[config.mk]
export PLATFORM = ihp-sg13g2
export DESIGN_NAME = clock_btn_ctrl
export DESIGN_NICKNAME = d
export VERILOG_FILES = /design/src/rtl/clock_pkg.sv /design/src/rtl/btn_debounce.sv /design/src/rtl/clock_btn_ctrl.sv
export SDC_FILE = /design/constraint.sdc
export NUM_CORES = 1
export LEC_CHECK = 0
export BUFFER_PORTS_ARGS = -buffer_cell sg13g2_buf_2
export CAP_MARGIN = 0
export CORE_MARGIN = 20
export CORE_UTILIZATION = 66
export DETAILED_ROUTE_END_ITERATION = 8
export PLACE_DENSITY = 0.87
export SLEW_MARGIN = 20
export SYNTH_ARGS = -nofsm -noshare
export SYNTH_HDL_FRONTEND = slang
export SYNTH_HIERARCHICAL = 1
export SYNTH_SLANG_ARGS = --single-unit
[constraint.sdc]
create_clock -name clk -period 3.1 [get_ports clk]
set_input_delay 0.31 -clock clk [delete_from_list [all_inputs] [get_ports clk]]
set_output_delay 0.31 -clock clk [all_outputs]
set_load 0.05 [all_outputs]
[src/rtl/clock_pkg.sv]
`default_nettype none
// ============================================================================
// Module   : clock_pkg
// Purpose  : Shared types and constants for the clock setting front-end:
//            RUN/SET state type, field/group encodings and button indices.
// Revision : 1.0  initial release
// ============================================================================
package clock_pkg;

  // Mode state of the setting controller
  typedef enum logic [0:0] {
    RUN = 1'b0,
    SET = 1'b1
  } state_t;

  // Field select within the time group
  localparam logic [1:0] FLD_SEC   = 2'd0;
  localparam logic [1:0] FLD_MIN   = 2'd1;
  localparam logic [1:0] FLD_HOUR  = 2'd2;
  // Field select within the date group (same codes as the time group)
  localparam logic [1:0] FLD_DAY   = 2'd0;
  localparam logic [1:0] FLD_MONTH = 2'd1;
  localparam logic [1:0] FLD_YEAR  = 2'd2;

  // Group select
  localparam logic GRP_TIME = 1'b0;
  localparam logic GRP_DATE = 1'b1;

  // Bit positions of the five buttons inside the internal button vectors
  localparam int unsigned BTN_MODE = 0;
  localparam int unsigned BTN_GRP  = 1;
  localparam int unsigned BTN_NEXT = 2;
  localparam int unsigned BTN_INC  = 3;
  localparam int unsigned BTN_DEC  = 4;
  localparam int unsigned BTN_NUM  = 5;

  // Field advance 0 -> 1 -> 2 -> 0; code 3 is never produced
  function automatic logic [1:0] next_field(input logic [1:0] fld);
    logic [1:0] nxt;
    nxt = FLD_SEC;
    if (fld == FLD_SEC)      nxt = FLD_MIN;
    else if (fld == FLD_MIN) nxt = FLD_HOUR;
    return nxt;
  endfunction

endpackage
`default_nettype wire

[src/rtl/btn_debounce.sv]
`default_nettype none
// ============================================================================
// Module   : btn_debounce
// Purpose  : Two-flop synchroniser, stability counter and press pulse for one
//            active-low push-button. The accepted level only moves after
//            DEBOUNCE_CYCLES consecutive synchronised samples that disagree
//            with it. After reset a button must be seen released once before
//            a press can be accepted, so a button held through reset is
//            ignored until it is released and pressed again.
// Revision : 1.0  initial release
// ============================================================================
module btn_debounce #(
  parameter int unsigned DEBOUNCE_CYCLES = 250000
) (
  input  logic clk,
  input  logic rst_n,
  input  logic raw_i,
  output logic level_o,
  output logic press_o
);

  localparam int unsigned CNT_W = $clog2(DEBOUNCE_CYCLES + 1);
  localparam logic [CNT_W-1:0] CNT_LAST = CNT_W'(DEBOUNCE_CYCLES - 1);

  logic             sync1_q;
  logic             sync2_q;
  logic             armed_q;
  logic             level_q;
  logic             press_q;
  logic [CNT_W-1:0] cnt_q;
  logic             differ;

  // A disagreeing sample only counts once the button has been seen released
  assign differ = (sync2_q != level_q) && armed_q;

  // Synchronise the raw pin; flops start "pressed" so a held button never arms
  always_ff @(posedge clk or negedge rst_n) begin
    if (!rst_n) begin
      sync1_q <= 1'b0;
      sync2_q <= 1'b0;
      armed_q <= 1'b0;
    end else begin
      sync1_q <= raw_i;
      sync2_q <= sync1_q;
      armed_q <= armed_q | sync2_q;
    end
  end

  // Count consecutive disagreeing samples; accept the new level on the last one
  always_ff @(posedge clk or negedge rst_n) begin
    if (!rst_n) begin
      level_q <= 1'b1;
      press_q <= 1'b0;
      cnt_q   <= '0;
    end else if (differ) begin
      if (cnt_q >= CNT_LAST) begin
        level_q <= sync2_q;
        press_q <= ~sync2_q;
        cnt_q   <= '0;
      end else begin
        press_q <= 1'b0;
        cnt_q   <= cnt_q + 1'b1;
      end
    end else begin
      press_q <= 1'b0;
      cnt_q   <= '0;
    end
  end

  assign level_o = level_q;
  assign press_o = press_q;

endmodule
`default_nettype wire

[src/rtl/clock_btn_ctrl.sv]
`default_nettype none
// ============================================================================
// Module   : clock_btn_ctrl
// Purpose  : Setting front-end of the clock. Debounces the five raw buttons,
//            runs the RUN/SET mode machine, selects group and field and drives
//            the active-low inc/dec request levels sampled by the time counter.
//            Optional build macro CLOCK_BTN_TIMEOUT_EN enables the return to
//            RUN after TIMEOUT_CYCLES cycles with every button released.
// Revision : 1.0  initial release
// ============================================================================
module clock_btn_ctrl
  import clock_pkg::*;
#(
  parameter int unsigned DEBOUNCE_CYCLES = 250000,
  parameter int unsigned TIMEOUT_CYCLES  = 250000000
) (
  input  logic       clk,
  input  logic       rst_n,
  input  logic       mode_raw,
  input  logic       grp_raw,
  input  logic       next_raw,
  input  logic       inc_raw,
  input  logic       dec_raw,
  output logic       set_mode,
  output logic       sel,
  output logic [1:0] set_select,
  output logic       inc_btn,
  output logic       dec_btn
);

  logic [BTN_NUM-1:0] raw_vec;
  logic [BTN_NUM-1:0] level_vec;
  logic [BTN_NUM-1:0] press_vec;

  state_t     state_q;
  logic       set_mode_q;
  logic       sel_q;
  logic [1:0] set_select_q;
  logic       inc_btn_q;
  logic       dec_btn_q;

  logic       mode_press;
  logic       grp_press;
  logic       next_press;
  logic       inc_req;
  logic       dec_req;
  logic       any_active;
  logic       timeout;

  assign raw_vec[BTN_MODE] = mode_raw;
  assign raw_vec[BTN_GRP]  = grp_raw;
  assign raw_vec[BTN_NEXT] = next_raw;
  assign raw_vec[BTN_INC]  = inc_raw;
  assign raw_vec[BTN_DEC]  = dec_raw;

  generate
    for (genvar i = 0; i < BTN_NUM; i++) begin : g_btn
      btn_debounce #(
        .DEBOUNCE_CYCLES(DEBOUNCE_CYCLES)
      ) u_debounce (
        .clk    (clk),
        .rst_n  (rst_n),
        .raw_i  (raw_vec[i]),
        .level_o(level_vec[i]),
        .press_o(press_vec[i])
      );
    end
  endgenerate

  assign mode_press = press_vec[BTN_MODE];
  assign grp_press  = press_vec[BTN_GRP];
  assign next_press = press_vec[BTN_NEXT];

  // A request needs exactly one of inc/dec held; both held cancel each other
  assign inc_req = ~level_vec[BTN_INC] &  level_vec[BTN_DEC];
  assign dec_req =  level_vec[BTN_INC] & ~level_vec[BTN_DEC];

  // Any pressed level or fresh press keeps SET alive
  assign any_active = (~&level_vec) | (|press_vec);

`ifdef CLOCK_BTN_TIMEOUT_EN
  localparam int unsigned IDLE_W = $clog2(TIMEOUT_CYCLES + 1);
  localparam logic [IDLE_W-1:0] IDLE_LAST = IDLE_W'(TIMEOUT_CYCLES - 1);
  localparam logic [IDLE_W-1:0] IDLE_MAX  = IDLE_W'(TIMEOUT_CYCLES);

  logic [IDLE_W-1:0] idle_q;

  // Count released cycles while in SET; held at zero in RUN so entry starts clean
  always_ff @(posedge clk or negedge rst_n) begin
    if (!rst_n) begin
      idle_q <= '0;
    end else if ((state_q != SET) || any_active) begin
      idle_q <= '0;
    end else if (idle_q != IDLE_MAX) begin
      idle_q <= idle_q + 1'b1;
    end
  end

  // Current cycle is the last of the idle window: leave on this edge
  assign timeout = (state_q == SET) && !any_active && (idle_q == IDLE_LAST);
`else
  logic unused_timeout;

  assign timeout        = 1'b0;
  assign unused_timeout = any_active ^ (TIMEOUT_CYCLES == 0);
`endif

  // Inc/dec press pulses are not events for the mode machine
  logic unused_press;
  assign unused_press = press_vec[BTN_INC] ^ press_vec[BTN_DEC];

  // Mode machine with registered outputs; mode beats grp, grp beats next
  always_ff @(posedge clk or negedge rst_n) begin
    if (!rst_n) begin
      state_q      <= RUN;
      set_mode_q   <= 1'b0;
      sel_q        <= GRP_TIME;
      set_select_q <= FLD_SEC;
      inc_btn_q    <= 1'b1;
      dec_btn_q    <= 1'b1;
    end else begin
      case (state_q)
        RUN: begin
          sel_q        <= GRP_TIME;
          set_select_q <= FLD_SEC;
          if (mode_press) begin
            state_q    <= SET;
            set_mode_q <= 1'b1;
            inc_btn_q  <= ~inc_req;
            dec_btn_q  <= ~dec_req;
          end else begin
            set_mode_q <= 1'b0;
            inc_btn_q  <= 1'b1;
            dec_btn_q  <= 1'b1;
          end
        end
        SET: begin
          if (mode_press || timeout) begin
            state_q      <= RUN;
            set_mode_q   <= 1'b0;
            sel_q        <= GRP_TIME;
            set_select_q <= FLD_SEC;
            inc_btn_q    <= 1'b1;
            dec_btn_q    <= 1'b1;
          end else begin
            set_mode_q <= 1'b1;
            if (grp_press) begin
              sel_q        <= ~sel_q;
              set_select_q <= (sel_q == GRP_TIME) ? FLD_DAY : FLD_SEC;
            end else if (next_press) begin
              set_select_q <= next_field(set_select_q);
            end
            inc_btn_q <= ~inc_req;
            dec_btn_q <= ~dec_req;
          end
        end
        default: begin
          state_q      <= RUN;
          set_mode_q   <= 1'b0;
          sel_q        <= GRP_TIME;
          set_select_q <= FLD_SEC;
          inc_btn_q    <= 1'b1;
          dec_btn_q    <= 1'b1;
        end
      endcase
    end
  end

  assign set_mode   = set_mode_q;
  assign sel        = sel_q;
  assign set_select = set_select_q;
  assign inc_btn    = inc_btn_q;
  assign dec_btn    = dec_btn_q;

endmodule
`default_nettype wire

* Word level (Yosys, flattened, before mapping)
Index checks and enable logic that the tools add are counted.
** Operators by class
- Reduce and logical (&&, ||, !) cells :: 11
- Multiplexer cells :: 34
- Bitwise logic cells :: 16
- Equality and inequality tests :: 8
- $lt $le $gt $ge :: 5
- $add $sub $neg :: 5
** Operator list (number)
- 2-to-1 mux 18 bit :: 10
- adder 18 x 1 -> 18 bit, second input constant :: 5
- greater-or-equal comparator 18 bit, second input constant :: 5
- 2-to-1 mux 1 bit :: 14
- 2-to-1 mux 2 bit :: 5
- AND reduction 2 bit :: 5
- NOT 1 bit :: 9
- one-hot mux 1 bit (2 select lines) :: 4
- logical AND 1 bit :: 5
- inequality test 1 bit :: 5
- bitwise OR 1 bit :: 5
- inequality test 4 x 1 -> 1 bit, second input constant :: 1
- one-hot mux 2 bit (2 select lines) :: 1
- inequality test 3 x 1 -> 1 bit, second input constant :: 1
- AND 1 bit :: 2
- equality test 2 x 1 -> 1 bit, second input constant :: 1
- zero test 2 bit :: 1
** Storage, ports and cells
- Input bits :: 7
- Flip-flop bits (word level) :: 119
- Output and inout port bits :: 6

* Logic depth before layout (Yosys ltp)
Gate-level depths: netlist (run 1).
- Word-level depth :: 7
- Gate-level depth with buffers :: 6
- Depth with buffers taken out :: 4

* Cells and area by module
Netlist (run 1), hierarchy kept.
** By module, submodules not included
- btn_debounce :: instances 5, area each 2032.1 um2, sequential area each 1126.7 um2, cells an instance 111
- clock_btn_ctrl :: instances 1, area each 460.9 um2, sequential area each 293.9 um2, cells an instance 23

* Worst setup path before layout (run 1)
Ideal clock, no wire load.
- Path type :: register to register
- From :: register g_btn[0].u_debounce.cnt_q[0]
- To :: register g_btn[0].u_debounce.cnt_q[16]
- Slack :: 2.038 ns
- Cell stages (with the launch flop) :: 5
- Library setup time :: 0.138 ns
- Buffers on the path :: 0
- Arrival :: 0.924 ns
- Clock period less this slack :: 1.062 ns
- Cell sequence :: dfrbpq_1 > nand4_1 > or4_1 > or3_1 > a221oi_1
** Between the ends
- Cells in the longest elaborated chain, start to end :: 3
- Elaborated cells on any way between the ends :: 4
- Those cells by class :: 1 x add/sub; 1 x order compare; 2 x mux
** RTL lines
- from (decl) :: line btn_debounce.sv:30 : logic [CNT_W-1:0] cnt_q;
- from (signal assigned) :: line btn_debounce.sv:62 : cnt_q <= cnt_q + 1'b1;
- adder 18 x 1 -> 18 bit / greater-or-equal comparator 18 bit (equally long branches) :: line btn_debounce.sv:62, btn_debounce.sv:56
- 2-to-1 mux 18 bit (*) :: line btn_debounce.sv:56 : if (cnt_q >= CNT_LAST) begin
- 2-to-1 mux 18 bit (*) :: line btn_debounce.sv:55 : end else if (differ) begin
Every way passes the cells marked *; elsewhere a longest branch is shown, timed or not.
A chain may end at the register's enable or synchronous reset.

* Worst setup path in the final report (run 1)
- From :: register g_btn[4].u_debounce.cnt_q[0]
- To :: register g_btn[4].u_debounce.cnt_q[15]
** Between the ends
- Cells in the longest elaborated chain, start to end :: 3
- Elaborated cells on any way between the ends :: 4
- Those cells by class :: 1 x add/sub; 1 x order compare; 2 x mux
** RTL lines (line)
- from (decl) :: btn_debounce.sv:30
- from (signal assigned) :: btn_debounce.sv:62
- adder 18 x 1 -> 18 bit / greater-or-equal comparator 18 bit (equally long branches) :: btn_debounce.sv:62, btn_debounce.sv:56
- 2-to-1 mux 18 bit (*) :: btn_debounce.sv:56
- 2-to-1 mux 18 bit (*) :: btn_debounce.sv:55
Marked as above.

==> flow_summary.ini, run 1 <==
[floorplan]
core_sq_mm = 0.0152
rows = 32
die-height_um = 166
start_util = 0.691
io_pins = 13
taps = 0
dieArea_sq_mm = 0.0276
fp.dieW_um = 166

[cts]
htreeDepth = 5
clk_latency_ns = 0.42
cts_num_sinks = 119
path_clk_slew_ns = 0.04
clock_tree.root_cell = buf_4
clockBufferDepth = 3
tritoncts = done
cts_resized = 0
numCtsBuffers = 49

[job]
drv_cap = 0

[global_routing]
grt_pass1_wl_um = 27200
grt_max_degree = 17
grt_pass1_vias = 4394
antenna_found_initial = 0
grt_overflow = 0
grt_usage = 0.0813

[route]
wl_per_cell_um = 24.3
ant_nets = 0
drc_errors = 0
vias = 4436
wirelength_um = 16300
drt_iter0_markers = 259
viasPerCell = 6.60
drtPass1Iterations = 4

[timing]
drv_fanout = 1
max_freq_ghz = 0.652
slew_violations = 0
post-route-period-util = 0.495
tns_ns = 0
fin_ws_ns = 1.57
finalHoldViolCount = 0
fin_crit_ns = 1.53
worst_pin_slew_ns = 0.413
slew_headroom = 0.835
setup_viol = 0
skew_ns = 0.00941
rsz0062_at_grt = no

[placed_design]
dp_hpwl_um = 11100
port_buffers = 12
dpl_cell_area_sq_mm = 0.0107
numPlacedInstances = 609
dp_slack_ns = 1.62
place_congestion = 0.485

[worst_setup_path]
r2r_end = g_btn[4].u_debounce/cnt_q[15]
critPathSlowestCell = nand4_1
path_class = flip-flop to flip-flop
reg2reg_depth = 5
crit_fanout = 8
reg2reg_slack_ns = 1.57
cp-start-kind = flip-flop
crit_path_max_incr_delay_ns = 0.37
timing.rr.start = g_btn[4].u_debounce/cnt_q[0]
cp_cell_sequence = nand4_1 > buf_1 > nor4_2 > nand3b_1 > a221oi_1
required_ns = 3.37
cp_data_arrival_time_ns = 1.81
endpoint_kind = flip-flop

[synthesis]
ys_warn_count = 8
synthesis.nets = 581
synthCells = 574
syn_avg_cell_area_sq_um = 18.3
syn_area_sq_mm = 0.0105

[layout]
layout.nets = 672
final_layout_size_suffix_gt1_frac = 0.125
area_growth_pct = 11.6
fin_area_sq_mm = 0.0117
antennaDiodeCount = 0
layoutNonFillerInstCount = 672

[pwr]
switching_share = 0.150
p_leak_nw = 292
pwr-share-seq = 0.619
clockPowerShare = 0.362
p_switching_w = 0.000508
combPwrFrac = 0.018
powerDensity_mw_per_mm2 = 289
vdd_drop_max_mv = 3.27
intPower_w = 0.00288

[status]
violations = fanout limit
outcome = complete, but fails checks

[worst_hold_path]
holdCritPathClass = input port to asynchronous set/reset pin
## worst max-delay path by stage
stage | startpoint | to | slack [ns] | cells after the start
floorplan | g_btn[0].u_debounce/cnt_q[0] | g_btn[0].u_debounce/cnt_q[16] | 2.04 | 4
global placement | rst_n | g_btn[2].u_debounce/cnt_q[10] | 1.67 | 5
detailed placement | g_btn[4].u_debounce/cnt_q[0] | g_btn[4].u_debounce/cnt_q[15] | 1.62 | 5
CTS | g_btn[4].u_debounce/cnt_q[0] | g_btn[4].u_debounce/cnt_q[15] | 1.59 | 5
global route | g_btn[4].u_debounce/cnt_q[0] | g_btn[4].u_debounce/cnt_q[15] | 1.44 | 5
finish | g_btn[4].u_debounce/cnt_q[0] | g_btn[4].u_debounce/cnt_q[15] | 1.57 | 5
## critical path: cells and delay by family (launching register included)
family / cells / cell delay, ns
AND/OR/NAND/NOR: 3 / 0.76
flip-flops: 1 / 0.23
AO/OA/AOI/OAI: 1 / 0.16
buffers and inverters: 1 / 0.24
## flip-flops by register name (all words and copies together) (netlist names)
signal                    count
g_btn.u_debounce/cnt_q       90
g_btn.u_debounce/armed_q      5
g_btn.u_debounce/level_o      5
g_btn.u_debounce/sync1_q      5
g_btn.u_debounce/sync2_q      5
g_btn.u_debounce/press_o      3
set_select                    2
dec_btn                       1
inc_btn                       1
sel                           1
state_q                       1
## timing repair
item / 4_1_cts / 5_1_grt
hold buffers: 5 / 0
setup buffers: 0 / 0
endpoints found under the hold margin: 5 / 0
## cell usage in the layout (no fill, tap or decap), types with 16 or more instances in the layout
cell and instances:
nor3_1 107, nand2_1 36, nand3_1 20, nor2_1 22, buf_1 47, buf_8 16
xnor2_1 62, buf_4 33, dfrbpq_1 119, inv_1 52
## area by class of cell
cell class / count / area, sq um
clock buffer: 49 / 856
sequential: 119 / 5830
clock inverter: 9 / 49.0
fill: 578 / 3490
multi-input combinational: 386 / 4210
timing repair buffer: 65 / 541
inverter: 44 / 241
## through the flow
step           total power (W)  utilization  hold WS (ns)
6_report               0.00339        0.771         0.130
5_1_grt                0.00348        0.771         0.103
4_1_cts                0.00340        0.771         0.112
3_5_place_dp           0.00218        0.706         0.186
3_3_place_gp           0.00217        0.706         0.184
2_1_floorplan          0.00214            -         0.184
## routing by layer
metal,GRT usage,wire (um),up-vias
Metal3,0.111,6410,120
Metal2,0.227,9280,2028
Metal5,0,0,-
Metal1,-,-,2288
Metal4,0.00162,634,0
## power groups by stage
stage               sequential, W  combinational (W)  clock [W]
finish                    0.00210          0.0000619    0.00123
global route              0.00210          0.0000674    0.00132
CTS                       0.00210          0.0000620    0.00124
detailed placement        0.00212          0.0000567          0
global placement          0.00212          0.0000535          0
floorplan                 0.00212          0.0000244          0
No activity file was read; power rests on OpenSTA's default activity.
==> run 2: changes to the inputs <==
--- a/config.mk
+++ b/config.mk
@@ -8,9 +8,9 @@
 export BUFFER_PORTS_ARGS = -buffer_cell sg13g2_buf_2
 export CAP_MARGIN = 0
 export CORE_MARGIN = 20
-export CORE_UTILIZATION = 66
+export CORE_UTILIZATION = 61
 export DETAILED_ROUTE_END_ITERATION = 8
-export PLACE_DENSITY = 0.87
+export PLACE_DENSITY = 0.81
 export SLEW_MARGIN = 20
 export SYNTH_ARGS = -nofsm -noshare
 export SYNTH_HDL_FRONTEND = slang
==> constraint.sdc (replaced) <==
create_clock -name clk -period 1.46 [get_ports clk]
set_input_delay 0.146 -clock clk [delete_from_list [all_inputs] [get_ports clk]]
set_output_delay 0.146 -clock clk [all_outputs]
set_load 0.05 [all_outputs]
==> run 2 against run 1 <==
Net effect: the flow still finishes with violations (fanout limit); clock skew is essentially flat; setup slack lost 1.5 ns; cell area up 0.93%; utilization down 6.8 points; first-iteration DRC count fell by 35%; clock power up 110%; critical path type unchanged.
==> flow_summary.ini, run 2 (synthesis gave the netlist of run 1 again) <==
[worst_setup_path]
critPathSlowestCell = nand4_1
cp_data_arrival_time_ns = 1.66
crit_fanout = 6
cp-start-kind = flip-flop
path_class = flip-flop to flip-flop
path_common_cell = buf_1
crit_path_max_incr_delay_ns = 0.28
required_ns = 1.75
cp_cell_sequence = nand4_1 > buf_1 > buf_1 > nor4_1 > xnor2_1 > nor3_1
endpoint_kind = flip-flop
reg2reg_depth = 6

[global_routing]
grt_pass1_vias = 4509
antenna_found_initial = 0
grt_pass1_wl_um = 26400
grt_usage = 0.0756
grt_overflow = 0
grt_max_degree = 17

[layout]
largest_register = g_btn.u_debounce/cnt_q
layout.nets = 682
final_layout_size_suffix_gt1_frac = 0.133
num-fill-cells = 713
area_growth_pct = 12.6
largest_register_ffs = 90
multi_input_area_sq_mm = 0.00421
regArea_sq_mm = 0.00583
final_cell_mix = dfrbpq_1, nor3_1, xnor2_1, inv_1, buf_1
antennaDiodeCount = 0
final_common_cell = dfrbpq_1

[route]
drt_iter0_markers = 169
viasPerCell = 6.56
dr_wl_metal3_um = 6380
wl_per_cell_um = 23.0
ant_nets = 0
drt-metal2-wl_um = 8780
vias = 4477
wl_metal4_um = 513
wirelength_um = 15700
drc_errors = 0
drtPass1Iterations = 4

[floorplan]
taps = 0
start_util = 0.624
core_sq_mm = 0.0168
rows = 34
dieArea_sq_mm = 0.0293
io_pins = 13
die-height_um = 171
fp.dieW_um = 171

[timing]
setup_viol = 0
post-route-period-util = 0.939
max_freq_ghz = 0.730
hold_slack_ns = 0.185
slew_violations = 0
skew_ns = 0.00932
finalHoldViolCount = 0
rsz0062_at_grt = no
worst_pin_slew_ns = 0.345
tns_ns = 0
drv_fanout = 1
fin_crit_ns = 1.37
fin_ws_ns = 0.0896
slew_headroom = 0.863

[cts]
clock_tree.root_cell = buf_4
clockBufferDepth = 3
cts_resized = 0
cts_num_sinks = 119
htreeDepth = 5
tritoncts = done
clk_latency_ns = 0.43
numCtsBuffers = 49
path_clk_slew_ns = 0.04

[pwr]
p_leak_nw = 387
vdd_drop_max_mv = 9.63
powerDensity_mw_per_mm2 = 609

[placed_design]
port_buffers = 12
dp_hpwl_um = 10900
dp_slack_ns = 0.109
place_congestion = 0.471

[status]
outcome = complete, but fails checks
violations = fanout limit

[worst_hold_path]
holdCritPathClass = input port to flip-flop
whs_path_depth = 2

[job]
drv_cap = 0
[run 2: cell types whose count changed in the layout (fill, tap and decap cells not counted), sizes merged]
cell,previous run,this run
buf,109,118
dlygate4sd3,5,6
[run 2: final timing paths]
check	from	to	slack, ns
setup / recovery	g_btn[2].u_debounce/cnt_q[1]	g_btn[2].u_debounce/cnt_q[10]	0.09
hold / removal	grp_raw	g_btn[1].u_debounce/sync1_q	0.19
setup reg to reg	g_btn[2].u_debounce/cnt_q[1]	g_btn[2].u_debounce/cnt_q[10]	0.09
hold reg to reg	g_btn[1].u_debounce/sync1_q	g_btn[1].u_debounce/sync2_q	0.19
max in group asynchronous	rst_n	g_btn[0].u_debounce/cnt_q[7]	0.59
min in group asynchronous	rst_n	g_btn[1].u_debounce/cnt_q[2]	0.33
[run 2: power by group]
group,switching [W],internal [W]
clock network,0.000965,0.00164
logic,0.0000853,0.0000510
registers,0.0000288,0.00443
total,0.00108,0.00612
[run 2: area by class of cell]
class,instances,area share
clock buffer,49,0.0724
clock inverter,9,0.00414
inverter,44,0.0204
multi-input combinational,386,0.356
sequential,119,0.493
timing repair buffer,75,0.0549
[run 2: worst max-delay path: cells and delay by family, from the launching register on]
family / cells / cell delay, ns
buffers and inverters: 2 / 0.32
and+or+nand+nor: 3 / 0.59
DFF: 1 / 0.22
xor gates and xnor gates: 1 / 0.12
[run 2: timing repair]
item,in CTS,in global routing
setup buffers,0,0
setup endpoints to repair,0,1
endpoints found under the hold margin,8,0
hold buffers,6,0
[run 2: stage by stage]
| stage | std cells | util | area (sq um) | total power [W] |
|---|---|---|---|---|
| 2_1_floorplan | 574 | - | 10500 | 0.00455 |
| 3_3_place_gp | 618 | 0.643 | 10800 | 0.00462 |
| 3_5_place_dp | 618 | 0.643 | 10800 | 0.00463 |
| 4_1_cts | 682 | 0.703 | 11800 | 0.00722 |
| 5_1_grt | 682 | 0.703 | 11800 | 0.00742 |
| 6_report | 682 | 0.703 | 11800 | 0.00720 |
[run 2: per-layer routing]
metal | GRT usage | part of all wire | vias to the layer above
Metal5 | 0 | 0 | -
Metal4 | 0.00110 | 0.033 | 0
Metal3 | 0.110 | 0.41 | 118
Metal2 | 0.202 | 0.56 | 2056
Metal1 | - | - | 2303
==> run 3: changes to the inputs <==
--- a/config.mk
+++ b/config.mk
@@ -8,9 +8,8 @@
 export BUFFER_PORTS_ARGS = -buffer_cell sg13g2_buf_2
 export CAP_MARGIN = 0
 export CORE_MARGIN = 20
-export CORE_UTILIZATION = 61
+export CORE_UTILIZATION = 35
 export DETAILED_ROUTE_END_ITERATION = 8
-export PLACE_DENSITY = 0.81
 export SLEW_MARGIN = 20
 export SYNTH_ARGS = -nofsm -noshare
 export SYNTH_HDL_FRONTEND = slang
==> run 3 against run 2 <==
Net effect: the flow still finishes with violations (fanout limit); utilization decreased by 28 points; die area increased by 55%; via count decreased by 2.4%; sequential cell count unchanged; sequential share of layout area decreased by 2.5 points; clock skew decreased by 0.0048 ns; worst hold slack got worse by 0.029 ns; critical endpoint is now g_btn[3].u_debounce/cnt_q[10].
==> flow_summary.ini, run 3 (synthesis gave the netlist of run 1 again) <==
[cts]
clock_tree.root_cell = buf_8
cts_resized = 0
htreeDepth = 5
cts_num_sinks = 119
path_clk_slew_ns = 0.02
tritoncts = done
clk_latency_ns = 0.36
clockBufferDepth = 3
numCtsBuffers = 49

[timing]
slew_headroom = 0.866
rsz0062_at_grt = no
drv_fanout = 1
setup_viol = 0
finalHoldViolCount = 0
max_freq_ghz = 0.761
slew_violations = 0
post-route-period-util = 0.900
worst_pin_slew_ns = 0.335
fin_crit_ns = 1.31
tns_ns = 0
skew_ns = 0.00453

[global_routing]
grt_max_degree = 17
grt_usage = 0.0490
grt_pass1_wl_um = 26600
grt_overflow = 0
grt_pass1_vias = 4502
antenna_found_initial = 0

[worst_setup_path]
cp_data_arrival_time_ns = 1.54
path_class = flip-flop to flip-flop
reg2reg_slack_ns = 0.15
r2r_end = g_btn[3].u_debounce/cnt_q[10]
timing.rr.start = g_btn[3].u_debounce/cnt_q[0]
crit_fanout = 8
cp-start-kind = flip-flop
reg2reg_depth = 5
endpoint_kind = flip-flop
required_ns = 1.68

[status]
outcome = complete, but fails checks
violations = fanout limit

[layout]
final_layout_size_suffix_gt1_frac = 0.124
final_common_cell = dfrbpq_1
antennaDiodeCount = 0
area_growth_pct = 18.6
largest_register_ffs = 90
layout.nets = 683
largest_register = g_btn.u_debounce/cnt_q
final_cell_mix = dfrbpq_1, nor3_1, xnor2_1, buf_1, inv_1
final_util = 0.424

[placed_design]
dp_hpwl_um = 11200
port_buffers = 12
place_congestion = 0.470

[floorplan]
taps = 0
io_pins = 13
die-height_um = 213
fp.dieW_um = 213
dieArea_sq_mm = 0.0455
rows = 45
core_sq_mm = 0.0294
start_util = 0.357

[route]
drc_errors = 0
viasPerCell = 6.40
wl_per_cell_um = 23.3
wirelength_um = 15900
ant_nets = 0
drt_iter0_markers = 242
vias = 4370
drtPass1Iterations = 4

[worst_hold_path]
holdCritPathClass = input port to asynchronous set/reset pin

[pwr]
p_leak_nw = 1140
powerDensity_mw_per_mm2 = 733
vdd_drop_max_mv = 6.91

[job]
drv_cap = 0
-- run 3: power breakdown --
part / switching (W) / internal (W)
Sequential: 0.0000284 / 0.00444
Clock: 0.00127 / 0.00326
Combinational: 0.0000853 / 0.0000470
Total: 0.00138 / 0.00775
-- run 3: timing repair --
action                                  in CTS  in global routing
hold buffers                                 5                  0
endpoints found under the hold margin        5                  0
endpoints found under the setup margin       0                  1
setup buffers                                0                  1
-- run 3: layer usage --
metal	track usage	wire length (um)	vias up	part of all wire
Metal2	0.130	9060	1982	0.57
Metal5	0	0	-	0
Metal1	-	-	2315	-
Metal3	0.0730	6480	73	0.41
Metal4	0	361	0	0.023
-- run 3: per-stage QoR --
step	cell area (sq um)	std cells	hold slack [ns]	worst slack, ns	power, W
floorplan	10500	574	0.178	0.398	0.00455
global placement	10800	619	0.184	0.232	0.00462
detailed placement	10800	619	0.187	0.167	0.00463
CTS	12400	682	0.160	0.139	0.00918
global route	12500	683	0.166	0.0366	0.00936
finish	12500	683	0.156	0.146	0.00913
-- run 3: area by class of cell --
cell class | instances | area [sq um]
clock inverters | 9 | 49.0
multi-input cells | 386 | 4210
repair buffers | 76 | 628
flip-flops and latches | 119 | 5830
clock buffers | 49 | 1500
fillers | 1724 | 16900
inverters | 44 | 241
-- run 3: worst max path at each step --
stage	start	endpoint	slack, ns
2_1_floorplan	g_btn[0].u_debounce/cnt_q[0]	g_btn[0].u_debounce/cnt_q[16]	0.40
3_3_place_gp	g_btn[2].u_debounce/cnt_q[0]	g_btn[2].u_debounce/cnt_q[10]	0.23
3_5_place_dp	g_btn[1].u_debounce/cnt_q[0]	g_btn[1].u_debounce/cnt_q[12]	0.17
4_1_cts	g_btn[1].u_debounce/cnt_q[0]	g_btn[1].u_debounce/cnt_q[12]	0.14
5_1_grt	g_btn[2].u_debounce/cnt_q[0]	g_btn[2].u_debounce/cnt_q[10]	0.04
6_report	g_btn[3].u_debounce/cnt_q[0]	g_btn[3].u_debounce/cnt_q[10]	0.15
-- run 3: worst max-delay path, cell delays in order, from the launching register on --
cell and delay [ns]:
dfrbpq_1 0.22, nand4_1 0.33, buf_1 0.22, nor4_1 0.21, xnor2_1 0.10, nor3_1 0.09
